==> src/rtl/scarv_soc_dbg_bridge_if.sv <==
// Byte-stream and memory-bus signals between the debug bridge and its
// environment. The master modport is the bridge side.
interface scarv_soc_dbg_bridge_if;
  logic        rx_valid;
  logic [7:0]  rx_data;
  logic        tx_valid;
  logic        tx_ready;
  logic [7:0]  tx_data;
  logic        mem_req;
  logic        mem_gnt;
  logic        mem_wen;
  logic [3:0]  mem_strb;
  logic [31:0] mem_addr;
  logic [31:0] mem_wdata;
  logic        mem_recv;
  logic        mem_ack;
  logic        mem_error;
  logic [31:0] mem_rdata;

  modport master (
    input  rx_valid, rx_data, tx_ready, mem_gnt, mem_recv, mem_error, mem_rdata,
    output tx_valid, tx_data, mem_req, mem_wen, mem_strb, mem_addr, mem_wdata, mem_ack
  );

  modport slave (
    output rx_valid, rx_data, tx_ready, mem_gnt, mem_recv, mem_error, mem_rdata,
    input  tx_valid, tx_data, mem_req, mem_wen, mem_strb, mem_addr, mem_wdata, mem_ack
  );
endinterface

==> src/rtl/scarv_soc_dbg_bridge.sv <==
// Debug host bridge: decodes UART byte commands (WRITE/READ), performs one
// word access on the memory bus and streams a status/data reply back.
module scarv_soc_dbg_bridge #(
  parameter int BYTE_TIMEOUT = 65536,
  parameter int BUS_TIMEOUT  = 1024
) (
  input  logic                         f_clk,
  input  logic                         g_resetn,
  scarv_soc_dbg_bridge_if.master       bus,
  output logic                         busy,
  output logic                         overrun
);
  localparam int BTO_W = $clog2(BYTE_TIMEOUT + 1);
  localparam int BUS_W = $clog2(BUS_TIMEOUT + 1);

  localparam logic [7:0] OP_WR     = 8'h01;
  localparam logic [7:0] OP_RD     = 8'h02;
  localparam logic [7:0] RSP_BERR  = 8'hEE;
  localparam logic [7:0] RSP_ALIGN = 8'hEC;
  localparam logic [7:0] RSP_TOUT  = 8'hED;
  localparam logic [7:0] RSP_BADOP = 8'hEF;

  typedef enum logic [2:0] {
    S_IDLE, S_ADDR, S_DATA, S_CHECK, S_BUS_REQ, S_BUS_RSP, S_TX
  } state_t;

  state_t            r_state;
  logic              r_wr;
  logic [1:0]        r_idx;
  logic [31:0]       r_addr;
  logic [31:0]       r_wdata;
  // Reply bytes, least significant byte is the one currently on tx_data.
  logic [39:0]       r_txbuf;
  logic [2:0]        r_txcnt;
  logic [BTO_W-1:0]  r_bto;
  logic [BUS_W-1:0]  r_bus_to;
  logic              r_tx_valid;
  logic              r_mem_req;
  logic              r_mem_ack;
  logic [3:0]        r_strb;
  logic              r_overrun;

  logic w_byte_tout;
  logic w_bus_tout;
  logic w_tx_fire;
  logic w_rx_drop;

  assign w_byte_tout = (r_bto == BTO_W'(BYTE_TIMEOUT - 1));
  assign w_bus_tout  = (r_bus_to == BUS_W'(BUS_TIMEOUT - 1));
  assign w_tx_fire   = r_tx_valid && bus.tx_ready;
  // Bytes arriving while a command is being executed or answered are lost.
  assign w_rx_drop   = bus.rx_valid && (r_state == S_CHECK || r_state == S_BUS_REQ ||
                                        r_state == S_BUS_RSP || r_state == S_TX);

  assign bus.tx_valid  = r_tx_valid;
  assign bus.tx_data   = r_txbuf[7:0];
  assign bus.mem_req   = r_mem_req;
  assign bus.mem_wen   = r_wr;
  assign bus.mem_strb  = r_strb;
  assign bus.mem_addr  = r_addr;
  assign bus.mem_wdata = r_wdata;
  assign bus.mem_ack   = r_mem_ack;
  assign busy          = (r_state != S_IDLE);
  assign overrun       = r_overrun;

  // Command decode, bus access and reply sequencing.
  always_ff @(posedge f_clk) begin
    if (!g_resetn) begin
      r_state    <= S_IDLE;
      r_wr       <= 1'b0;
      r_idx      <= '0;
      r_addr     <= '0;
      r_wdata    <= '0;
      r_txbuf    <= '0;
      r_txcnt    <= '0;
      r_bto      <= '0;
      r_bus_to   <= '0;
      r_tx_valid <= 1'b0;
      r_mem_req  <= 1'b0;
      r_mem_ack  <= 1'b0;
      r_strb     <= '0;
      r_overrun  <= 1'b0;
    end else begin
      r_strb <= 4'hF;
      if (w_rx_drop) r_overrun <= 1'b1;

      case (r_state)
        S_IDLE: begin
          if (bus.rx_valid) begin
            r_wr  <= (bus.rx_data == OP_WR);
            r_idx <= '0;
            r_bto <= '0;
            if (bus.rx_data == OP_WR || bus.rx_data == OP_RD) begin
              r_state <= S_ADDR;
            end else begin
              r_txbuf    <= {32'h0, RSP_BADOP};
              r_txcnt    <= 3'd1;
              r_tx_valid <= 1'b1;
              r_state    <= S_TX;
            end
          end
        end

        S_ADDR, S_DATA: begin
          if (bus.rx_valid) begin
            r_bto <= '0;
            r_idx <= r_idx + 2'd1;
            if (r_state == S_ADDR) r_addr[{r_idx, 3'b000} +: 8]  <= bus.rx_data;
            else                   r_wdata[{r_idx, 3'b000} +: 8] <= bus.rx_data;
            if (r_idx == 2'd3)
              r_state <= (r_state == S_ADDR && r_wr) ? S_DATA : S_CHECK;
          end else if (w_byte_tout) begin
            r_state <= S_IDLE;
          end else begin
            r_bto <= r_bto + 1'b1;
          end
        end

        S_CHECK: begin
          if (r_addr[1:0] != 2'b00) begin
            r_txbuf    <= {32'h0, RSP_ALIGN};
            r_txcnt    <= 3'd1;
            r_tx_valid <= 1'b1;
            r_state    <= S_TX;
          end else begin
            r_mem_req <= 1'b1;
            r_bus_to  <= '0;
            r_state   <= S_BUS_REQ;
          end
        end

        S_BUS_REQ: begin
          if (bus.mem_gnt) begin
            r_mem_req <= 1'b0;
            r_mem_ack <= 1'b1;
            r_bus_to  <= '0;
            r_state   <= S_BUS_RSP;
          end else if (w_bus_tout) begin
            r_mem_req  <= 1'b0;
            r_txbuf    <= {32'h0, RSP_TOUT};
            r_txcnt    <= 3'd1;
            r_tx_valid <= 1'b1;
            r_state    <= S_TX;
          end else begin
            r_bus_to <= r_bus_to + 1'b1;
          end
        end

        S_BUS_RSP: begin
          if (bus.mem_recv) begin
            r_mem_ack  <= 1'b0;
            r_tx_valid <= 1'b1;
            r_state    <= S_TX;
            if (bus.mem_error) begin
              r_txbuf <= {32'h0, RSP_BERR};
              r_txcnt <= 3'd1;
            end else if (r_wr) begin
              r_txbuf <= {32'h0, OP_WR};
              r_txcnt <= 3'd1;
            end else begin
              r_txbuf <= {bus.mem_rdata, OP_RD};
              r_txcnt <= 3'd5;
            end
          end else if (w_bus_tout) begin
            r_mem_ack  <= 1'b0;
            r_txbuf    <= {32'h0, RSP_TOUT};
            r_txcnt    <= 3'd1;
            r_tx_valid <= 1'b1;
            r_state    <= S_TX;
          end else begin
            r_bus_to <= r_bus_to + 1'b1;
          end
        end

        S_TX: begin
          if (w_tx_fire) begin
            r_txbuf <= {8'h00, r_txbuf[39:8]};
            r_txcnt <= r_txcnt - 3'd1;
            if (r_txcnt == 3'd1) begin
              r_tx_valid <= 1'b0;
              r_state    <= S_IDLE;
            end
          end
        end

        default: r_state <= S_IDLE;
      endcase
    end
  end
endmodule

==> src/flat_wrapper.sv <==
// flat-port wrapper written by rule: the top's interface ports become plain ports
module scarv_soc_dbg_bridge_flat 
#(
  parameter int BYTE_TIMEOUT = 65536,
  parameter int BUS_TIMEOUT  = 1024
)
  (f_clk, g_resetn, busy, overrun, bus_rx_valid, bus_rx_data, bus_tx_ready, bus_mem_gnt, bus_mem_recv, bus_mem_error, bus_mem_rdata, bus_tx_valid, bus_tx_data, bus_mem_req, bus_mem_wen, bus_mem_strb, bus_mem_addr, bus_mem_wdata, bus_mem_ack);
  scarv_soc_dbg_bridge_if bus_i ();
  input  logic f_clk;
  input  logic g_resetn;
  output logic busy;
  output logic overrun;
  input wire logic [$bits(bus_i.rx_valid)-1:0] bus_rx_valid;
  input wire logic [$bits(bus_i.rx_data)-1:0] bus_rx_data;
  input wire logic [$bits(bus_i.tx_ready)-1:0] bus_tx_ready;
  input wire logic [$bits(bus_i.mem_gnt)-1:0] bus_mem_gnt;
  input wire logic [$bits(bus_i.mem_recv)-1:0] bus_mem_recv;
  input wire logic [$bits(bus_i.mem_error)-1:0] bus_mem_error;
  input wire logic [$bits(bus_i.mem_rdata)-1:0] bus_mem_rdata;
  output wire logic [$bits(bus_i.tx_valid)-1:0] bus_tx_valid;
  output wire logic [$bits(bus_i.tx_data)-1:0] bus_tx_data;
  output wire logic [$bits(bus_i.mem_req)-1:0] bus_mem_req;
  output wire logic [$bits(bus_i.mem_wen)-1:0] bus_mem_wen;
  output wire logic [$bits(bus_i.mem_strb)-1:0] bus_mem_strb;
  output wire logic [$bits(bus_i.mem_addr)-1:0] bus_mem_addr;
  output wire logic [$bits(bus_i.mem_wdata)-1:0] bus_mem_wdata;
  output wire logic [$bits(bus_i.mem_ack)-1:0] bus_mem_ack;
  assign bus_i.rx_valid = bus_rx_valid;
  assign bus_i.rx_data = bus_rx_data;
  assign bus_i.tx_ready = bus_tx_ready;
  assign bus_i.mem_gnt = bus_mem_gnt;
  assign bus_i.mem_recv = bus_mem_recv;
  assign bus_i.mem_error = bus_mem_error;
  assign bus_i.mem_rdata = bus_mem_rdata;
  assign bus_tx_valid = bus_i.tx_valid;
  assign bus_tx_data = bus_i.tx_data;
  assign bus_mem_req = bus_i.mem_req;
  assign bus_mem_wen = bus_i.mem_wen;
  assign bus_mem_strb = bus_i.mem_strb;
  assign bus_mem_addr = bus_i.mem_addr;
  assign bus_mem_wdata = bus_i.mem_wdata;
  assign bus_mem_ack = bus_i.mem_ack;
  scarv_soc_dbg_bridge #(.BYTE_TIMEOUT(BYTE_TIMEOUT), .BUS_TIMEOUT(BUS_TIMEOUT)) u_core (.f_clk(f_clk), .g_resetn(g_resetn), .bus(bus_i), .busy(busy), .overrun(overrun));
endmodule
==> config.mk <==
export PLATFORM = ihp-sg13g2
export DESIGN_NAME = scarv_soc_dbg_bridge_flat
export DESIGN_NICKNAME = d
export VERILOG_FILES = /design/src/rtl/scarv_soc_dbg_bridge_if.sv /design/src/rtl/scarv_soc_dbg_bridge.sv /design/src/flat_wrapper.sv
export SDC_FILE = /design/constraint.sdc
export NUM_CORES = 1
export LEC_CHECK = 0
export BUFFER_PORTS_ARGS = -buffer_cell sg13g2_buf_2
export CAP_MARGIN = 15
export CORE_MARGIN = 18
export CORE_UTILIZATION = 50
export DETAILED_ROUTE_END_ITERATION = 10
export GPL_TIMING_DRIVEN = 0
export PLACE_DENSITY = 0.85
export RECOVER_POWER = 25
export SLEW_MARGIN = 20
export SYNTH_ARGS = -nofsm -noshare
export SYNTH_HDL_FRONTEND = slang
export SYNTH_SLANG_ARGS = --single-unit
==> constraint.sdc <==
create_clock -name f_clk -period 3.75 [get_ports f_clk]
set_input_delay 0.75 -clock f_clk [delete_from_list [all_inputs] [get_ports f_clk]]
set_output_delay 0.75 -clock f_clk [all_outputs]
set_load 0.01 [all_outputs]
* Word level (Yosys, flattened, before mapping)
Index checks and enable logic that the tools add are counted.
** Storage, ports and cells
- Register bits :: 149
- Latch bits :: 0
- RAM bits :: 0
- ROM bits :: 0
- Input port bits :: 47
- Output and inout port bits :: 82
- Logic and storage cells :: 140
- Memories kept :: 0
** Operators by class
- Add/subtract/negate cells :: 5
- $mul :: 0
- Divide/modulo/power cells :: 0
- Order comparisons :: 0
- Eq/ne operators :: 27
- Shift-type cells :: 2
- Multiplexer cells :: 64
- Bitwise operators :: 1
- Reduce and logical (&&, ||, !) cells :: 27
** Operators with widths (number)
- $mux W40 :: 9
- $pmux W40 S5 :: 1
- $bwmux W32 :: 2
- $mux W3 :: 19
- $mux W17 :: 3
- $mux W11 :: 4
- $pmux W17 S2 :: 1
- $pmux W11 S3 :: 1
- $shift A8 B7 Y32 const A :: 1
- $shiftx A8 B7 Y32 :: 1
- $reduce_and A3 Y1 :: 7
- $ne A2 B2 Y1 const B :: 9
- $pmux W3 S6 :: 1
- $add A17 B1 Y17 const B :: 1
- $eq A17 B16 Y1 const B :: 1
- $pmux W3 S5 :: 1
- $mux W1 :: 14
- $ne A3 B2 Y1 const B :: 4
- $add A11 B1 Y11 const B :: 1
- $eq A11 B10 Y1 const B :: 1
- $eq A3 B3 Y1 const B :: 3
- $eq A8 B1 Y1 const B :: 1
- $eq A8 B2 Y1 const B :: 1
- $reduce_bool A2 Y1 :: 4
- 24 further kinds :: 35

* Longest topological paths before layout
Gate-level depths: netlist of the first run.
- Depth in word-level cells :: 6
- Gate-level depth with buffers :: 10
- Gate-level depth less buffers :: 6

* Least setup slack after synthesis of the first run
No wires, ideal clock.
- Path type :: input port to flip-flop
- Start :: input bus_rx_data[2]
- End :: register u_core.r_txbuf[16]
- Library setup time :: 0.128 ns
- Arrival time :: 1.761 ns
- Required time :: 3.622 ns
- Path slack :: 1.860 ns
- Stages :: 10
- Buffers on the path :: 4
- Cell sequence :: buf_4 > or4_1 > nor4_2 > a221oi_1 > nand3_1 > buf_2 > buf_8 > buf_8 > nand3_1 > o21ai_1
** On the way
- Longest elaborated chain between the ends :: 4
- Elaborated cells on any way between the ends :: 5
- Those cells by class :: 3 x eq/ne; 2 x reduce/logical
** Ends and longest elaborated chain
- start, declared :: line flat_wrapper.sv:14 : input wire logic [$bits(bus_i.rx_data)-1:0] bus_rx_data;
- $eq A8 B1 Y1 or $eq A8 B2 Y1 (tied branches) :: line scarv_soc_dbg_bridge.sv:93 : if (bus.rx_data == OP_WR || bus.rx_data == OP_RD) begin
- $logic_or A1 B1 Y1 * :: line scarv_soc_dbg_bridge.sv:93
- $ne A2 B2 Y1 (no line) *
- $reduce_and A6 Y1 (no line) *
- end signal, assigned :: line scarv_soc_dbg_bridge.sv:96 : r_txbuf <= {32'h0, RSP_BADOP};
- end signal, assigned :: line scarv_soc_dbg_bridge.sv:121 : r_txbuf <= {32'h0, RSP_ALIGN};
- end signal, assigned :: line scarv_soc_dbg_bridge.sv:140 : r_txbuf <= {32'h0, RSP_TOUT};
- end, declared :: line scarv_soc_dbg_bridge.sv:33 : logic [39:0] r_txbuf;
Every way passes the cells marked *; elsewhere a longest branch is shown, timed or not.
A chain may end at the register's enable or synchronous reset.

* Worst setup path after layout of the first run
- Start :: input bus_rx_data[2]
- End :: register u_core.r_txbuf[13]
The elaborated chain is that of the path after synthesis.

==> results_dict.tcl, run 1 <==
set metrics [dict create \
    n_tap_cell 0 \
    worst_slew_pin_slew_ps 366.6 \
    wl_per_cell_um 27.52 \
    cts_setup_buffers 0 \
    syn_avg_cell_area_um2 16.41 \
    fill_cells 1301 \
    dpl_worst_slack_ps 970.6 \
    path_cells "buf_4, buf_1, or4_1, nor4_2, a221oi_1, nand3_1, buf_2, buf_8, buf_1, buf_8, buf_1, nand3_1, o21ai_1" \
    ir_worst_vdd_mv 6.987 \
    grt_start_max_net_pins 17 \
    viasPerCell 6.159 \
    ys_ff_latch 146 \
    hold_viol_final 0 \
    io_buffers 119 \
    fp.dieH_um 200.4 \
    ys_dominant_reg_cell "dfrbpq_1" \
    drtPass1Iterations 5 \
    dp_hpwl_um 25430 \
    fmax_mhz 406.2 \
    pwr_density_cell_mw_per_mm2 282.6 \
    setup_tns_ps 0 \
    antenna_found_initial 0 \
    post_cts_resized 0 \
    numPlacedInstances 1149 \
    antenna_left 0 \
    fin_ws_ps 1288 \
    hp-class "flip-flop to flip-flop" \
    clkPwrFrac_pct 37.0 \
    power_leakage_nw 672.7 \
    synth_common_cells "dfrbpq_1 (146), o21ai_1 (116), a21oi_1 (94), nand2_1 (74), buf_1 (59)" \
    root_buffer "buf_8" \
    maxCapViolCount 0 \
    vias 7465 \
    initial_core_util_pct 50.77 \
    synth.most_common_cell "dfrbpq_1" \
    period_minus_slack_ps 2462 \
    p_int_mw 3.843 \
    synth_top_area_share_pct 52.96 \
    cts_hold_buf 0 \
    crit_slowest_cell "or4_1" \
    syn2layout_area_growth_pct 30.05 \
    die_w_um 200.4 \
    synth_top_area_cell "dfrbpq_1" \
    final_layout_size_suffix_gt1_share_pct 12.46 \
    ios 129 \
    drv_fanout 1 \
    metal4_length_um 2736 \
    cp.arrival_ps 2690 \
    clockBufferDepth 3 \
    slowest_delay_ps 280 \
    regArea_mm2 0.007152 \
    slew_headroom_pct 85.38 \
    crit_type "input port to flip-flop" \
    ys_top_cells_by_area "dfrbpq_1 (53%), o21ai_1 (7.8%), a21oi_1 (6.3%), nand2_1 (4.0%), buf_1 (3.2%)" \
    synth_cells 823 \
    grt-ovfl-total 0 \
    track_usage_pct 11.12 \
    drt_iter0_drc 723 \
    rsz0062_at_grt "no" \
    fin_cells 1212 \
    slew_viol_final 0 \
    cp_max_fo 8 \
    metal3_length_um 13980 \
    fin_nets 1247 \
    clkSinkCount 146 \
    synth_area_mm2 0.01351 \
    status "complete, but fails checks" \
    critical_path_required_ps 3980 \
    rows 43 \
    path_clk_slew_ps 20 \
    grt_pass1_wl_um 50940 \
    start_kind "input port" \
    utilization_pct 66.02 \
    cts_tree "done" \
    ys_types 35 \
    swShare_pct 22.56 \
    n_antenna_cell 0 \
    clock_latency_ps 370 \
    synth_seq_area_share_pct 52.96 \
    yosysWarnings 1 \
    wl_um 33350 \
    cts_made_buffers 49 \
    grt_pass1_vias 7144 \
    core_region_area_mm2 0.02660 \
    seqPwrFrac_pct 45.8 \
    cp_common_cell "buf_1" \
    cts-htree-levels 5 \
    combPwrFrac_pct 17.2 \
    multi_input_area_mm2 0.005449 \
    gp_congestion 0.5489 \
    finClkSkew_ps 11.51 \
    period_share_pct 65.65 \
    drc_errors 0 \
    die-area_mm2 0.04014 \
    setup_violations 0 \
    metal2_length_um 16570 \
    crit_path_end_kind "flip-flop" \
    netSwitchingPower_mw 1.119 \
    failed_checks "max-fanout violations" \
]
[cell type report]
cell class	instances	share of cell area, %
tie cells	146	6.032
inverters	20	0.6198
clock inverters	14	0.4338
plain buffers	87	4.493
flip-flops and latches	146	40.72
multi-input cells	569	31.02
clock buffers	49	8.563
repair buffers	181	8.119
[final timing paths]
path / endpoint / slack, ps / from / cells past startpoint
worst max-delay path: u_core.r_txbuf[13]$_SDFFE_PN0P_ / 1290 / bus_rx_data[2] / 13
worst min-delay path: u_core.r_bto[16]$_SDFFE_PN0P_ / 280 / u_core.r_bto[16]$_SDFFE_PN0P_ / 1
worst max register to register: u_core.r_txbuf[13]$_SDFFE_PN0P_ / 1590 / u_core.r_state[1]$_SDFFE_PN0P_ / 13
worst min register to register: u_core.r_bto[16]$_SDFFE_PN0P_ / 280 / u_core.r_bto[16]$_SDFFE_PN0P_ / 1
[routing by layer]
layer   part of all wire (%)  global-route usage [%]  vias to the layer above
Metal1                     -                       -                     3630
Metal2                    50                   28.64                     3402
Metal3                    42                   16.56                      425
Metal4                   8.2                  0.6308                        8
Metal5                  0.20                       0                        -
[cell families (layout without fill, tap and decap cells)]
kind of cell           after synthesis  count (layout)  synth area share, %
multiplexers                        16              16                2.150
AO/OA/AOI/OAI                      271             271                19.67
other                                1             146              0.05374
buffers and inverters              107             351                6.650
AND/OR/NAND/NOR                    278             278                18.08
XOR/XNOR                             4               4               0.4299
flip-flops                         146             146                52.96
[power by group through the flow]
| stage | clock network, mW | logic, mW | registers [mW] |
|---|---|---|---|
| floorplan | 0 | 0.551 | 2.28 |
| global placement | 0 | 0.748 | 2.29 |
| detailed placement | 0 | 0.826 | 2.29 |
| CTS | 1.84 | 0.838 | 2.28 |
| global route | 1.91 | 0.928 | 2.28 |
| finish | 1.84 | 0.853 | 2.28 |
[sequential cells by signal, indices dropped and copies added, names as in the netlist, 2 cells and up]
register / flops
u_core.bus.mem_addr: 32
u_core.bus.mem_wdata: 32
u_core.r_bto: 17
u_core.r_bus_to: 11
u_core.r_idx: 2
u_core.r_state: 3
u_core.r_txbuf: 40
u_core.r_txcnt: 3
[stage by stage]
step / power (mW) / hold slack, ps / cell area, um^2
4_1_cts: 4.951 / 275.7 / 17670
3_5_place_dp: 3.119 / 267.6 / 16090
6_report: 4.963 / 276.9 / 17570
3_3_place_gp: 3.037 / 267.0 / 15640
2_1_floorplan: 2.834 / 256.5 / 14560
5_1_grt: 5.119 / 294.9 / 17570
[critical path, delay by kind of cell]
family / cells / cell delay [ps]
buffers and inverters: 7 / 970
AND/OR/NAND/NOR: 4 / 730
AO/OA/AOI/OAI: 2 / 240
[cell usage in the layout (no fill, tap or decap)]
master / count
a21o_1: 15
a21oi_1: 94
a21oi_2: 1
a221oi_1: 16
a22oi_1: 29
and2_1: 38
and3_1: 3
and4_1: 1
buf_1: 178
buf_16: 16
buf_2: 77
buf_4: 9
buf_8: 37
dfrbpq_1: 146
inv_1: 34
mux2_1: 16
nand2_1: 74
nand2b_1: 10
nand3_1: 37
nand3b_1: 7
nand4_1: 9
nor2_1: 42
nor2_2: 3
nor2b_1: 4
nor2b_2: 2
nor3_1: 23
nor3_2: 3
nor4_1: 5
nor4_2: 1
o21ai_1: 116
or2_1: 11
or2_2: 2
or3_1: 2
or4_1: 1
tiehi: 146
xnor2_1: 4
(Power assumes the default switching activity.)
==> run 2: changes to the inputs <==
--- a/config.mk
+++ b/config.mk
@@ -11,7 +11,7 @@
 export CORE_UTILIZATION = 50
 export DETAILED_ROUTE_END_ITERATION = 10
 export GPL_TIMING_DRIVEN = 0
-export PLACE_DENSITY = 0.85
+export PLACE_DENSITY = 0.88
 export RECOVER_POWER = 25
 export SLEW_MARGIN = 20
 export SYNTH_ARGS = -nofsm -noshare
==> constraint.sdc (replaced) <==
create_clock -name f_clk -period 2.2 [get_ports f_clk]
set_input_delay 0.44 -clock f_clk [delete_from_list [all_inputs] [get_ports f_clk]]
set_output_delay 0.44 -clock f_clk [all_outputs]
set_load 0.01 [all_outputs]
==> run 2 against run 1 <==
Against the previous run: the flow still finishes with violations (max-fanout violations); critical path depth is 1 lower; combinational power is 70% higher; highest routed layer unchanged; critical endpoint is now u_core.bus.mem_wdata[20]$_SDFFE_PN0P_; register-to-register slack worse by 1400 ps; via count is 0.83% lower; global-route usage is 0.13 points lower; sequential cell count stayed put; sequential share of layout area is 0.072 points lower; first-iteration DRC count is 21% lower.
==> results_dict.tcl, run 2 (synthesis results as in run 1) <==
set metrics [dict create \
    status "complete, but fails checks" \
    failed_checks "max-fanout violations" \
    largest_reg_flops 40 \
    wl_per_cell_um 27.25 \
    crit_start "u_core.r_state[1]$_SDFFE_PN0P_" \
    n_antenna_cell 0 \
    crit_type "flip-flop to flip-flop" \
    clock_latency_ps 370 \
    worst_slew_pin_slew_ps 337.1 \
    r2r_slack_ps 160 \
    maxCapViolCount 0 \
    slew_headroom_pct 86.56 \
    drtPass1Iterations 5 \
    fill_cells 1233 \
    finClkSkew_ps 7.306 \
    period_minus_slack_ps 2043 \
    fin_ws_ps 157.0 \
    root_buffer "buf_8" \
    final_common_cell "buf_1" \
    hold_viol_final 0 \
    reg2reg_from "u_core.r_state[1]$_SDFFE_PN0P_" \
    die_w_um 200.4 \
    slew_viol_final 0 \
    syn2layout_area_growth_pct 30.28 \
    cts_made_buffers 49 \
    n_tap_cell 0 \
    cp.arrival_ps 2280 \
    rows 43 \
    antenna_left 0 \
    drc_errors 0 \
    rsz0062_at_grt "no" \
    fp.dieH_um 200.4 \
    track_usage_pct 10.99 \
    cts_tree "done" \
    period_share_pct 92.87 \
    ios 129 \
    fin_nets 1250 \
    fmax_mhz 489.5 \
    cts-htree-levels 5 \
    grt_pass1_vias 7177 \
    initial_core_util_pct 50.77 \
    drt_iter0_drc 571 \
    io_buffers 119 \
    rr_worst_depth 12 \
    critical_path_required_ps 2440 \
    antenna_found_initial 0 \
    r2r-end "u_core.bus.mem_wdata[20]$_SDFFE_PN0P_" \
    crit_path_end_kind "flip-flop" \
    setup_tns_ps 0 \
    setup_violations 0 \
    final_cell_mix "buf_1 (178), dfrbpq_1 (146), tiehi (146)" \
    crit_end "u_core.bus.mem_wdata[20]$_SDFFE_PN0P_" \
    gp_congestion 0.5492 \
    clockBufferDepth 3 \
    clkSinkCount 146 \
    core_region_area_mm2 0.02660 \
    dp_hpwl_um 24930 \
    die-area_mm2 0.04014 \
    vias 7403 \
    cts_hold_buf 0 \
    power_leakage_nw 688.3 \
    path_clk_slew_ps 20 \
    ir_worst_vdd_mv 8.014 \
    hp-class "input port to flip-flop" \
    viasPerCell 6.093 \
    grt-ovfl-total 0 \
    top_register "u_core.r_txbuf" \
    drv_fanout 1 \
    cp_max_fo 8 \
    start_kind "flip-flop" \
    final_layout_size_suffix_gt1_share_pct 12.76 \
    grt_start_max_net_pins 17 \
    pwr_density_cell_mw_per_mm2 481.5 \
    dpl_worst_slack_ps -244.9 \
    wl_um 33110 \
    grt_pass1_wl_um 50670 \
]
-- run 2: worst max-delay path, cell delays in order, from the launching register on --
cell      delay (ps)
dfrbpq_1         180
buf_8             80
buf_1            170
buf_4            150
buf_1            170
nor2b_2          220
nand2_1          110
buf_2            120
buf_2            150
buf_1            110
buf_1            170
o21ai_1          180
a21oi_1          100
-- run 2: cell type report --
class / count / area, um^2 / area share, %
inverter: 20 / 108.9 / 0.6187
sequential: 146 / 7152 / 40.65
multi-input combinational: 569 / 5452 / 30.99
clock buffer: 49 / 1504 / 8.548
buffer: 87 / 789.3 / 4.485
tie: 146 / 1060 / 6.022
clock inverter: 14 / 76.20 / 0.4331
timing repair buffer: 184 / 1453 / 8.259
-- run 2: timing repair --
| item | 4_1_cts | 5_1_grt |
|---|---|---|
| setup endpoints to repair | 1 | 12 |
| resized for setup | 1 | 2 |
| setup buffers | 0 | 3 |
| pin swaps | 0 | 3 |
-- run 2: per-layer routing --
metal	global-route usage [%]	part of all wire [%]	routed length (um)	vias to the layer above
Metal1	-	-	-	3630
Metal2	28.18	51	16940	3402
Metal3	16.68	41	13720	369
Metal4	0.3541	7.4	2447	2
Metal5	0	0.012	4	-
-- run 2: where the power goes --
group / switching, mW / internal, mW / total [mW]
Combinational: 0.869 / 0.577 / 1.45
Sequential: 0.0700 / 3.81 / 3.88
Clock: 0.975 / 2.17 / 3.15
Total: 1.91 / 6.56 / 8.47
-- run 2: worst min-delay path by stage --
stage,cells after the start,from,endpoint,slack [ps]
CTS,1,g_resetn,u_core.bus.mem_strb[2]$_DFF_P_,160
global route,1,g_resetn,u_core.bus.mem_strb[2]$_DFF_P_,150
finish,1,g_resetn,u_core.bus.mem_strb[2]$_DFF_P_,180
detailed placement,2,u_core.r_txbuf[19]$_SDFFE_PN0P_,u_core.r_txbuf[19]$_SDFFE_PN0P_,280
global placement,1,u_core.r_bto[16]$_SDFFE_PN0P_,u_core.r_bto[16]$_SDFFE_PN0P_,270
floorplan,1,u_core.r_bto[16]$_SDFFE_PN0P_,u_core.r_bto[16]$_SDFFE_PN0P_,260
-- run 2: metrics by stage --
step / std cells / power (mW) / cell area, um^2 / util (%) / hold WS, ps
finish: 1215 / 8.472 / 17600 / 66.14 / 179.1
global route: 1215 / 8.751 / 17600 / 66.14 / 152.6
detailed placement: 1149 / 5.298 / 16090 / 60.47 / 281.6
CTS: 1212 / 8.437 / 17670 / 66.43 / 157.1
floorplan: 968 / 4.831 / 14560 / - / 256.5
global placement: 1087 / 5.173 / 15640 / 58.78 / 266.8
